## src/rtl/sr_pkg.sv

```systemverilog
// sr_pkg: shared state encoding and frame width for the 74HC595 arbiter.
package sr_pkg;
  typedef enum logic [1:0] {IDLE, SHIFT, LATCH, ACK} sr_state_t;
  localparam int SR_BITS = 8;
endpackage

```

## src/rtl/sr_tx.sv

```systemverilog
// sr_tx: serialises one byte MSB first onto SER/SRCLK, then pulses RCLK.
// Ports: clk, rst_n (sync active-low), start_i (load byte_i and begin),
// byte_i (frame), busy_o (not IDLE), done_o (single ACK cycle),
// ser_o/srclk_o/rclk_o (registered pins to the shift register).
module sr_tx import sr_pkg::*; #(
  parameter int CLK_DIV = 4
) (
  input  logic               clk,
  input  logic               rst_n,
  input  logic               start_i,
  input  logic [SR_BITS-1:0] byte_i,
  output logic               busy_o,
  output logic               done_o,
  output logic               ser_o,
  output logic               srclk_o,
  output logic               rclk_o
);
  localparam int PW = CLK_DIV > 1 ? $clog2(CLK_DIV) : 1;
  localparam int BW = $clog2(SR_BITS);
  sr_state_t state_q, state_d;
  logic ser_q, ser_d, srclk_q, srclk_d, rclk_q, rclk_d;
  logic [BW-1:0] bit_q, bit_d;
  logic [PW-1:0] ph_q, ph_d;
  logic [SR_BITS-1:0] sh_q, sh_d;
  logic ph_end, last;
  assign ph_end = ph_q == PW'(CLK_DIV - 1);
  assign last = bit_q == BW'(SR_BITS - 1);
  always_comb begin
    state_d = state_q;
    ser_d = ser_q;
    srclk_d = srclk_q;
    rclk_d = rclk_q;
    bit_d = bit_q;
    ph_d = ph_q;
    sh_d = sh_q;
    case (state_q)
      IDLE: if (start_i) begin
        state_d = SHIFT;
        ser_d = byte_i[SR_BITS-1];
        sh_d = {byte_i[SR_BITS-2:0], 1'b0};
        srclk_d = 1'b0;
        bit_d = '0;
        ph_d = '0;
      end
      SHIFT: begin
        ph_d = ph_end ? '0 : ph_q + 1'b1;
        if (ph_end) begin
          srclk_d = !srclk_q;
          // SER only moves on the falling SRCLK edge, so it is stable at every rise
          if (srclk_q) begin
            bit_d = bit_q + 1'b1;
            ser_d = last ? 1'b0 : sh_q[SR_BITS-1];
            sh_d = sh_q << 1;
            state_d = last ? LATCH : SHIFT;
          end
        end
      end
      LATCH: begin
        // one settle cycle with RCLK low after the last SRCLK fall, then CLK_DIV cycles high
        rclk_d = !rclk_q || !ph_end;
        ph_d = rclk_q && !ph_end ? ph_q + 1'b1 : '0;
        state_d = rclk_q && ph_end ? ACK : LATCH;
      end
      ACK: state_d = IDLE;
    endcase
  end
  always_ff @(posedge clk) begin
    if (!rst_n) begin
      state_q <= IDLE;
      ser_q <= 1'b0;
      srclk_q <= 1'b0;
      rclk_q <= 1'b0;
      bit_q <= '0;
      ph_q <= '0;
      sh_q <= '0;
    end else begin
      state_q <= state_d;
      ser_q <= ser_d;
      srclk_q <= srclk_d;
      rclk_q <= rclk_d;
      bit_q <= bit_d;
      ph_q <= ph_d;
      sh_q <= sh_d;
    end
  end
  assign busy_o = state_q != IDLE;
  assign done_o = state_q == ACK;
  assign ser_o = ser_q;
  assign srclk_o = srclk_q;
  assign rclk_o = rclk_q;
endmodule

```

## src/rtl/sr_arbiter.sv

```systemverilog
// sr_arbiter: round-robin sharing of one 74HC595 chain among N_REQ requesters.
// Ports: clk, rst_n (sync active-low), req/data (per-requester level and byte),
// ack (one-cycle completion), grant (one-hot during transfer), busy,
// SER/SRCLK/RCLK (shift register pins).
module sr_arbiter import sr_pkg::*; #(
  parameter int N_REQ   = 4,
  parameter int CLK_DIV = 4
) (
  input  logic                 clk,
  input  logic                 rst_n,
  input  logic [N_REQ-1:0]     req,
  input  logic [N_REQ*8-1:0]   data,
  output logic [N_REQ-1:0]     ack,
  output logic [N_REQ-1:0]     grant,
  output logic                 busy,
  output logic                 SER,
  output logic                 SRCLK,
  output logic                 RCLK
);
  localparam int IW = $clog2(N_REQ);
  logic [IW-1:0] ptr_q, ptr_d, win;
  logic [N_REQ-1:0] grant_q, grant_d;
  logic start, done;
  always_comb begin
    win = ptr_q;
    // scan farthest-first so the index closest after the pointer wins
    for (int k = N_REQ - 1; k >= 0; k--)
      if (req[(int'(ptr_q) + k) % N_REQ]) win = IW'((int'(ptr_q) + k) % N_REQ);
  end
  assign start = !busy && |req;
  assign ptr_d = start ? (win == IW'(N_REQ - 1) ? '0 : win + 1'b1) : ptr_q;
  assign grant_d = start ? N_REQ'(1) << win : done ? '0 : grant_q;
  always_ff @(posedge clk) begin
    if (!rst_n) begin
      ptr_q <= '0;
      grant_q <= '0;
    end else begin
      ptr_q <= ptr_d;
      grant_q <= grant_d;
    end
  end
  sr_tx #(.CLK_DIV(CLK_DIV)) u_tx (
    .clk(clk),
    .rst_n(rst_n),
    .start_i(start),
    .byte_i(data[8*win +: SR_BITS]),
    .busy_o(busy),
    .done_o(done),
    .ser_o(SER),
    .srclk_o(SRCLK),
    .rclk_o(RCLK)
  );
  assign grant = grant_q;
  assign ack = done ? grant_q : '0;
endmodule
```

## config.mk

```make
export PLATFORM = asap7
export DESIGN_NAME = sr_arbiter
export DESIGN_NICKNAME = d
export VERILOG_FILES = /design/src/rtl/sr_pkg.sv /design/src/rtl/sr_tx.sv /design/src/rtl/sr_arbiter.sv
export SDC_FILE = /design/constraint.sdc
export NUM_CORES = 1
export LEC_CHECK = 0
export BUFFER_PORTS_ARGS = -buffer_cell BUFx2_ASAP7_75t_R
export CAP_MARGIN = 20
export CORE_MARGIN = 0.5
export CORE_UTILIZATION = 42
export CORNER = TC
export CTS_BUF_LIST = BUFx2_ASAP7_75t_R
export DETAILED_ROUTE_END_ITERATION = 8
export PLACE_DENSITY = 0.65
export REMOVE_ABC_BUFFERS = 1
export SYNTH_ARGS = -nofsm -noshare
export SYNTH_HDL_FRONTEND = slang
export SYNTH_SLANG_ARGS = --single-unit
```

## constraint.sdc

```tcl
# times in ps, capacitances in fF
create_clock -name clk -period 770 [get_ports clk]
set_clock_uncertainty 10 [all_clocks]
set_input_delay 38.5 -clock clk [delete_from_list [all_inputs] [get_ports clk]]
set_output_delay 38.5 -clock clk [all_outputs]
set_load 3 [all_outputs]
```

# [After elaboration in Yosys (flattened, before gate mapping)]
# Index checks and enable logic that the tools add are counted.
# Widths: inputs -> output; s select.
[totals] elab_cells=99 register_bits=24
[op_classes] n_lt_le_gt_ge=4 n_bitwise=3 reduce_logical=21 eq_ne=9 muxes=45 shift=2 add_sub_neg=6
[ops] op="$shiftx 32x6->8" count=1
[ops] op="$mux 2" count=12
[ops] op="$mux 8" count=3
[ops] op="$pmux 8 s2" count=1
[ops] op="$mux 1" count=14
[ops] op="$lt 3x4->1 const B" count=3
[ops] op="$mux 4" count=3
[ops] op="$mux 3" count=3
[ops] op="$bmux 1 s2" count=4
[ops] op="$eq 2x2->1 const B" count=4
[ops] op="$pmux 2 s4" count=1
[ops] op="$add 2x1->2 const B" count=3
[ops] op="$pmux 2 s3" count=1
[ops] op="$pmux 3 s2" count=1
[ops] op="$reduce_and 3->1" count=2
[ops] op="$reduce_bool 2->1" count=3
[ops] op="$reduce_or 2->1" count=3
[ops] op="$add 2x2->2 const B" count=2
[ops] op="$logic_not 1->1" count=4
[ops] op="$ne 2x1->1 const B" count=2
[ops] op="$pmux 1 s2" count=2
[ops] op="$reduce_and 4->1" count=1
[ops] op="$reduce_or 4->1" count=1
[ops] op="$shl 1x2->4 const A" count=1
[ops] op="11 further kinds" count=15

# [Logic depth before layout (Yosys ltp)]
# Gate-level depths: netlist of run 1.
[depth] depth_word=13 depth_mapped=9 mapped_depth_nobuf=6

# [Cells and area by module]
# Synthesis of run 1 repeated with hierarchy kept, for this count alone.
[unflattened] hier_cells=223 area_unflattened_um2=26.331
[by_module_without_submodules] mod="sr_tx" n_inst=1 cells_each=122 area_per_inst_um2=14.463
[by_module_without_submodules] mod="sr_arbiter" n_inst=1 cells_each=101 area_per_inst_um2=11.868

# [Worst setup path after synthesis of run 1]
# OpenSTA, ideal clock, no wires.
[synth_timing] path_kind="register to register" start="register ptr_q[0]" end="register u_tx.sh_q[5]" setup_time_ps=19.7 period_less_slack_ps=306.2 path_stages_with_launch=9 arrival_ps=276.5 path_slack_ps=463.8 required_time_ps=740.3 cell_sequence="DFFHQNx1 > AO21x1 > AO221x2 > BUFx3 > NAND2x1 > BUFx3 > AND2x2 > AO21x1 > OA31x2"
[synth_between] elab_chain_cells=11 word_cells_on_any_way=21
[synth_rtl] element="start, declared" line_no="sr_arbiter.sv:21" rtl="logic [IW-1:0] ptr_q, ptr_d, win;"
[synth_rtl] element="start signal, assigned" line_no="sr_arbiter.sv:38" rtl="ptr_q <= ptr_d;"
[synth_rtl] element="$add 2x2->2" line_no="sr_arbiter.sv:28" rtl="if (req[(int'(ptr_q) + k) % N_REQ]) win = IW'((int'(ptr_q) + k) % N_REQ);"
[synth_rtl] element="$bmux 1 s2" line_no="sr_arbiter.sv:28"
[synth_rtl] element="$mux 1 (not written as such) (2 in series)" line_no="sr_arbiter.sv:28"
[synth_rtl] element="$mux 2 (3 in series)" line_no="sr_arbiter.sv:28"
[synth_rtl] element="$mux 2 *" line_no="sr_arbiter.sv:28"
[synth_rtl] element="$shiftx 32x6->8 *" line_no="sr_arbiter.sv:46" rtl=".byte_i(data[8*win +: SR_BITS]),"
[synth_rtl] element="$mux 8 *" line_no="sr_tx.sv:37" rtl="IDLE: if (start_i) begin"
[synth_rtl] element="$pmux 8 s2 *" line_no="sr_tx.sv:36" rtl="case (state_q)"
[synth_rtl] element="end signal, assigned" line_no="sr_tx.sv:75" rtl="sh_q <= '0;"
[synth_rtl] element="end signal, assigned" line_no="sr_tx.sv:83" rtl="sh_q <= sh_d;"
[synth_rtl] element="end, declared" line_no="sr_tx.sv:24" rtl="logic [SR_BITS-1:0] sh_q, sh_d;"
# Every way passes the cells marked *; elsewhere a longest branch is shown, timed or not. The select of a mux whose other input is x is not followed.
# A chain may end at the register's enable or synchronous reset.

# [Worst setup path after layout of run 1]
[layout_timing] start="register ptr_q[1]" end="register u_tx.sh_q[5]"
# Same word-level chain as after synthesis.

==> impl_results.md, run 1 <==
* Clk slew on worst S/H paths at just over 40 ps
* Pwr per Cell Area at around 3600 nW/um^2
* Port Buffers at 49
* Primary FF master, synth: DFFHQNx1
* Die footprint at 76.67 sq um
* DRT iter0 DRCs at between 40 and 50
* Final setup viols at 0
* Die X at 8.756 microns
* Drt drc at 0
* Max Cap Viol at 0
* Peak Freq at 3.007 GHz
* # IOs at 50
* RSZ-0062 raised after global routing: false
* Chip Height at 8.756 microns
* Via density at 6.729
* NumNets Final at ~300
* Cts repair resizes at 0
* Seq cells post-synth at 23
* Post-route cell area at 29.15 sq um
* Vias in the first global route at 1949
* Clk Latency, worst-skew pair at 50 ps
* Seq/Total Area, Yosys at roughly a quarter
* Maximum clock path buffer count at 2
* CORE AREA at 57.97 sq um
* Antenna Violating Nets Remaining at 0
* Worst EP required at 800 ps
* Top cells by area, synth: DFFHQNx1, AND3x1, AO21x1
* Peak supply drop at 0.8788 mV
* GRT Total Usage at 8.348%
* Slew Viols, Final at 0
* Setup crit start kind: flop
* Fraction of layout cells with a size suffix above 1 at 45.28%
* Post-CTS Repair Setup Buffers at 0
* Final min period at roughly 330 ps
* Drt wl/cell at 1.613 microns
* Non-Filler Instances at 310
* Synth Instances at 217
* Hold Crit Class: primary input to flop
* Design Power at approximately 110 uW
* DP HPWL at 386.8 microns
* Syn-to-layout area delta at 15.35%
* Slew HR at 67.82%
* TritonCTS clock tree: built
* CP max-delay cell: DFFHQNx1
* Worst-path cell chain: NOR2x1, AO221x2, NAND2x1, AND2x2, AO21x1, OA31x2
* Status: complete, no violations
* Hold Fails Final Rpt at 0
* Via count at 2086
* Total number of yosys warnings at 1
* Leak at 23.87 nW
* Critical path type: flop to flop
* Avg Inst Size Synth at around 0.12 sq um
* Cell taking the most area after synthesis: DFFHQNx1
* Worst-path fanout max at 13
* Placed cells at 306
* Initial DRT Pass Iterations at 4
* Rows at 28
* First-pass GRT wire length at approximately 840 microns
* Post-Syn Area at 25.27 sq um
* Worst R2R Start: ptr_q[1]
* Share of the synthesized area in the top cell type at 26.54%
* DP Area at 28.87 sq um
* Critical Path Max Stage Delay at around 95 ps
* Fraction of registers with async set or reset after synthesis at 0%
* Root buffer cell: BUFx2
* Post-Route WL at 500 microns
* Htree depth at 1
* Most common cell in the netlist: DFFHQNx1
* Place WS at about 440 ps
* TritonCTS Sinks at 23
* HP Start: data[25]
* Gpl congestion at 0.5119
* Crit path arrival time at 363 ps
* Maximum number of pins on one net before global-route repair at 24
* Worst-Margin Slew at 103.0 ps
* Critical Path Sink Type: flop
* Final setup margin at 437.5 ps
* Antenna cells at 0
* CTS buffer count at 3
* Fin crit share at 43.18%
* Post-synth top cells: DFFHQNx1, AND3x1, AO21x1, INVx1, AND2x2
* Initial Util at 43.59%
* GRT overflow at 0
* Fin Setup TNS at 0 ps
* Cts hold-fix bufs at 0
* Setup crit start: ptr_q[1]
* Distinct cells, synth at 33
## placed cells by master, fill, tap and decap left out
| cell type | instances |
|---|---|
| AND4x1 | 4 |
| AND2x2 | 17 |
| OR5x1 | 3 |
| NAND2x1 | 9 |
| INVx1 | 19 |
| OA222x2 | 1 |
| OA21x2 | 15 |
| AO222x2 | 1 |
| AND4x2 | 3 |
| BUFx2 | 52 |
| AND3x1 | 22 |
| AO22x1 | 3 |
| OA211x2 | 9 |
| INVx2 | 3 |
| NOR2x2 | 1 |
| AOI22x1 | 4 |
| OR3x1 | 12 |
| AO32x1 | 1 |
| OR4x1 | 1 |
| OA31x2 | 3 |
| OR2x2 | 3 |
| AND2x4 | 1 |
| OAI21x1 | 4 |
| NOR2x1 | 15 |
| AO33x2 | 1 |
| XNOR2x2 | 1 |
| INVx5 | 1 |
| AO22x2 | 1 |
| DFFHQNx1 | 23 |
| AO21x1 | 19 |
| AO221x2 | 2 |
## cells by family after synthesis
family / share of synthesized area, %
xor+xnor: 0.6347
buf+inv: 10.50
simple gates: 32.95
compound gates: 29.37
flops: 26.54
## stage by stage
stage	hold slack, ps	util, %
global route	3.951	50.28
detailed placement	54.53	49.80
finish	6.987	50.28
CTS	5.990	50.28
floorplan	30.35	-
global placement	54.56	49.80
## final timing paths
path	endpoint	slack, ps	cells past startpoint
max reg2reg	u_tx.sh_q[5]	437	6
max	u_tx.sh_q[5]	437	6
min	u_tx.sh_q[2]	7	3
min reg2reg	u_tx.bit_q[2]	53	2
## routing by layer
metal	GRT usage [%]	wire length [microns]
M3	17.21	242
M7	0	0
M6	0	0
M5	1.797	11
M4	2.313	43
M2	18.98	203
## critical path, delay by kind of cell (launching register included)
family | cells | cell delay [ps]
AND/OR/NAND/NOR | 3 | 116
flip-flops | 1 | 95
AO/OA/AOI/OAI | 3 | 98
## registers in the layout, indices dropped and copies added (netlist names)
signal        count
u_tx.sh_q         7
u_tx.ph_q         2
ptr_q             2
u_tx.ser_o        1
u_tx.bit_q        3
u_tx.srclk_o      1
grant             4
u_tx.rclk_o       1
u_tx.state_q      2
## report_power, final
group	switching (mW)	internal (mW)	leakage [nW]	total, mW
logic	0.0214	0.0236	18.5	0.0451
registers	0.00404	0.0408	5.15	0.0448
clock network	0.0116	0.00441	0.256	0.0160
total	0.0370	0.0688	23.9	0.106
## area by class of cell
class	instances	area [sq um]
Sequential cell	23	6.707
Clock buffer	3	0.2187
Fill cell	325	28.82
Timing Repair Buffer	49	3.572
Tap cell	56	1.633
Multi-Input combinational cell	156	15.91
Inverter	22	1.050
Clock inverter	1	0.05832
No activity file was read; power rests on OpenSTA's default activity.
==> inputs of run 2 (changes only) <==
Settings changed: PLACE_DENSITY 0.65 to 0.68.
Clock period 770 ps to 290 ps, I/O delays scaled along.
==> run 2 against run 1 <==
  * Non-clock buffer count rose by 38
  * Critical path depth rose by 1
  * Wire length rose by 18%
  * Die area did not move
  * Hold slack got worse by 4.9 ps
  * Via count rose by 12%
  * Largest cell class unchanged
  * Highest routed layer unchanged
  * Final cell count rose by 13%
  * Global-route usage rose by 0.99 points
==> impl_results.md, run 2 (synthesis gave the netlist of run 1 again) <==
* Most frequent cells in the layout: BUFx2, DFFHQNx1, BUFx3
* Design Power at 311.9 uW
* Drt drc at 0
* Worst EP required at 331 ps
* Post-Route WL at 589 microns
* CTS buffer count at 3
* Die footprint at 76.67 sq um
* Critical Path Sink Type: flop
* Fin crit share at 98.70%
* Via count at 2342
* Root buffer cell: BUFx2
* Fin Setup TNS at 0 ps
* Port Buffers at 49
* Crit path arrival time at roughly 330 ps
* CP max-delay cell: DFFHQNx1
* GRT Total Usage at 9.335%
* Initial DRT Pass Iterations at 4
* Hold EP: u_tx.sh_q[3]
* Pwr per Cell Area at roughly 9500 nW/um^2
* Clk Latency, worst-skew pair at 50 ps
* DP HPWL at 418.9 microns
* M2 wire length at 222 microns
* First-pass GRT wire length at 928 microns
* Largest register FFs at 7
* Hold Fails Final Rpt at 0
* Initial Util at 43.59%
* Status: complete, no violations
* Critical path type: flop to flop
* Reg with most FFs: u_tx.sh_q
* Final setup viols at 0
* Worst R2R Start: ptr_q[1]
* TritonCTS Sinks at 23
* Worst hold path depth at 4
* Via density at 6.691
* Fraction of layout cells with a size suffix above 1 at 53.74%
* Final setup margin at 3.757 ps
* M3 routed WL at 295 microns
* Clk slew on worst S/H paths at 42 ps
* # IOs at 50
* RSZ-0062 raised after global routing: true
* Drt wl/cell at 1.683 microns
* Worst-Margin Slew at 103.2 ps
* Chip Height at 8.756 microns
* Maximum number of pins on one net before global-route repair at 24
* Max Cap Viol at 0
* Slew Viols, Final at 0
* Reg2Reg Depth at 7
* Slew HR at 67.76%
* Hold Crit Class: primary input to flop
* Antenna cells at 0
* Htree depth at 1
* NumNets Final at approximately 330
* Reg2reg setup slack at 4 ps
* HP Start: data[2]
* DRT iter0 DRCs at 37
* Setup crit start kind: flop
* Peak Freq at 3.494 GHz
* Most common cell after layout, fill and taps aside: BUFx2
* RR Endpoint: u_tx.sh_q[4]
* Place WS at -0.6646 ps
* Gpl congestion at 0.5162
* Post-route cell area at 32.91 sq um
* TritonCTS clock tree: built
* Peak supply drop at 1.978 mV
* DP Area at 31.06 sq um
* Worst-path fanout max at 6
* DR WL M4 at 46 microns
* Maximum clock path buffer count at 2
* Syn-to-layout area delta at 30.24%
* Antenna Violating Nets Remaining at 0
* Leak at just under 30 nW
* Final min period at 286.2 ps
* Rows at 28
* Critical Path Max Stage Delay at just over 60 ps
* Die X at 8.756 microns
* GRT overflow at 0
* Vias in the first global route at 2245
* CORE AREA at between 50 and 60 sq um
* Worst-path cell chain: BUFx6f, INVx5, AO22x2, AO222x2, AND4x2, OR5x1, OA211x2
[run 2: routing by layer]
metal  GRT usage [%]  share of wire [%]
M2             20.51                 38
M3             19.74                 50
M4             1.614                7.8
M5             3.200                4.1
M6                 0                  0
M7                 0                  0
[run 2: timing repair]
item | 4_1_cts | 5_1_grt
hold endpoints to repair | 15 | 2
pin swaps | 1 | 7
setup buffers | 1 | 2
resized for setup | 1 | 2
hold buffers | 10 | 2
endpoints found under the setup margin | 4 | 3
cloned | 1 | 1
[run 2: how the worst max path moves through the flow]
stage | startpoint | to | slack [ps]
final | ptr_q[1] | u_tx.sh_q[4] | 4
after global routing | ptr_q[1] | u_tx.sh_q[4] | -1
after CTS | ptr_q[1] | u_tx.sh_q[4] | 3
after detailed placement | ptr_q[0] | u_tx.sh_q[5] | -0.7
after global placement | ptr_q[0] | u_tx.sh_q[5] | 0.7
after floorplan | u_tx.state_q[0] | u_tx.sh_q[4] | -26
[run 2: worst max-delay path: cells and delay by family (launching register included)]
family | cells | cell delay [ps]
and+or+nand+nor | 2 | 65
DFF | 1 | 62
AOI/OAI and AO/OA | 3 | 115
buffers and inverters | 2 | 33
[run 2: cell type report]
type / count / area, sq um
Inverter: 22 / 1.050
Multi-Input combinational cell: 158 / 16.34
Clock inverter: 1 / 0.05832
Clock buffer: 3 / 0.2187
Fill cell: 354 / 25.06
Sequential cell: 23 / 6.707
Timing Repair Buffer: 87 / 6.896
Tap cell: 56 / 1.633
[run 2: power by group]
part           total, mW  leakage [nW]  internal, mW  switching [mW]
Sequential         0.115          5.15         0.108         0.00662
Clock             0.0423         0.256        0.0117          0.0306
Combinational      0.155          23.6        0.0844          0.0704
Total              0.312          29.0         0.204           0.108
[run 2: stage by stage]
stage / hold WS [ps] / std cells / utilization [%]
2_1_floorplan: 6.352 / 201 / -
3_3_place_gp: 45.52 / 329 / 53.57
3_5_place_dp: 45.53 / 329 / 53.57
4_1_cts: 0.2549 / 345 / 55.78
5_1_grt: 0.8096 / 350 / 56.77
6_report: 2.134 / 350 / 56.77
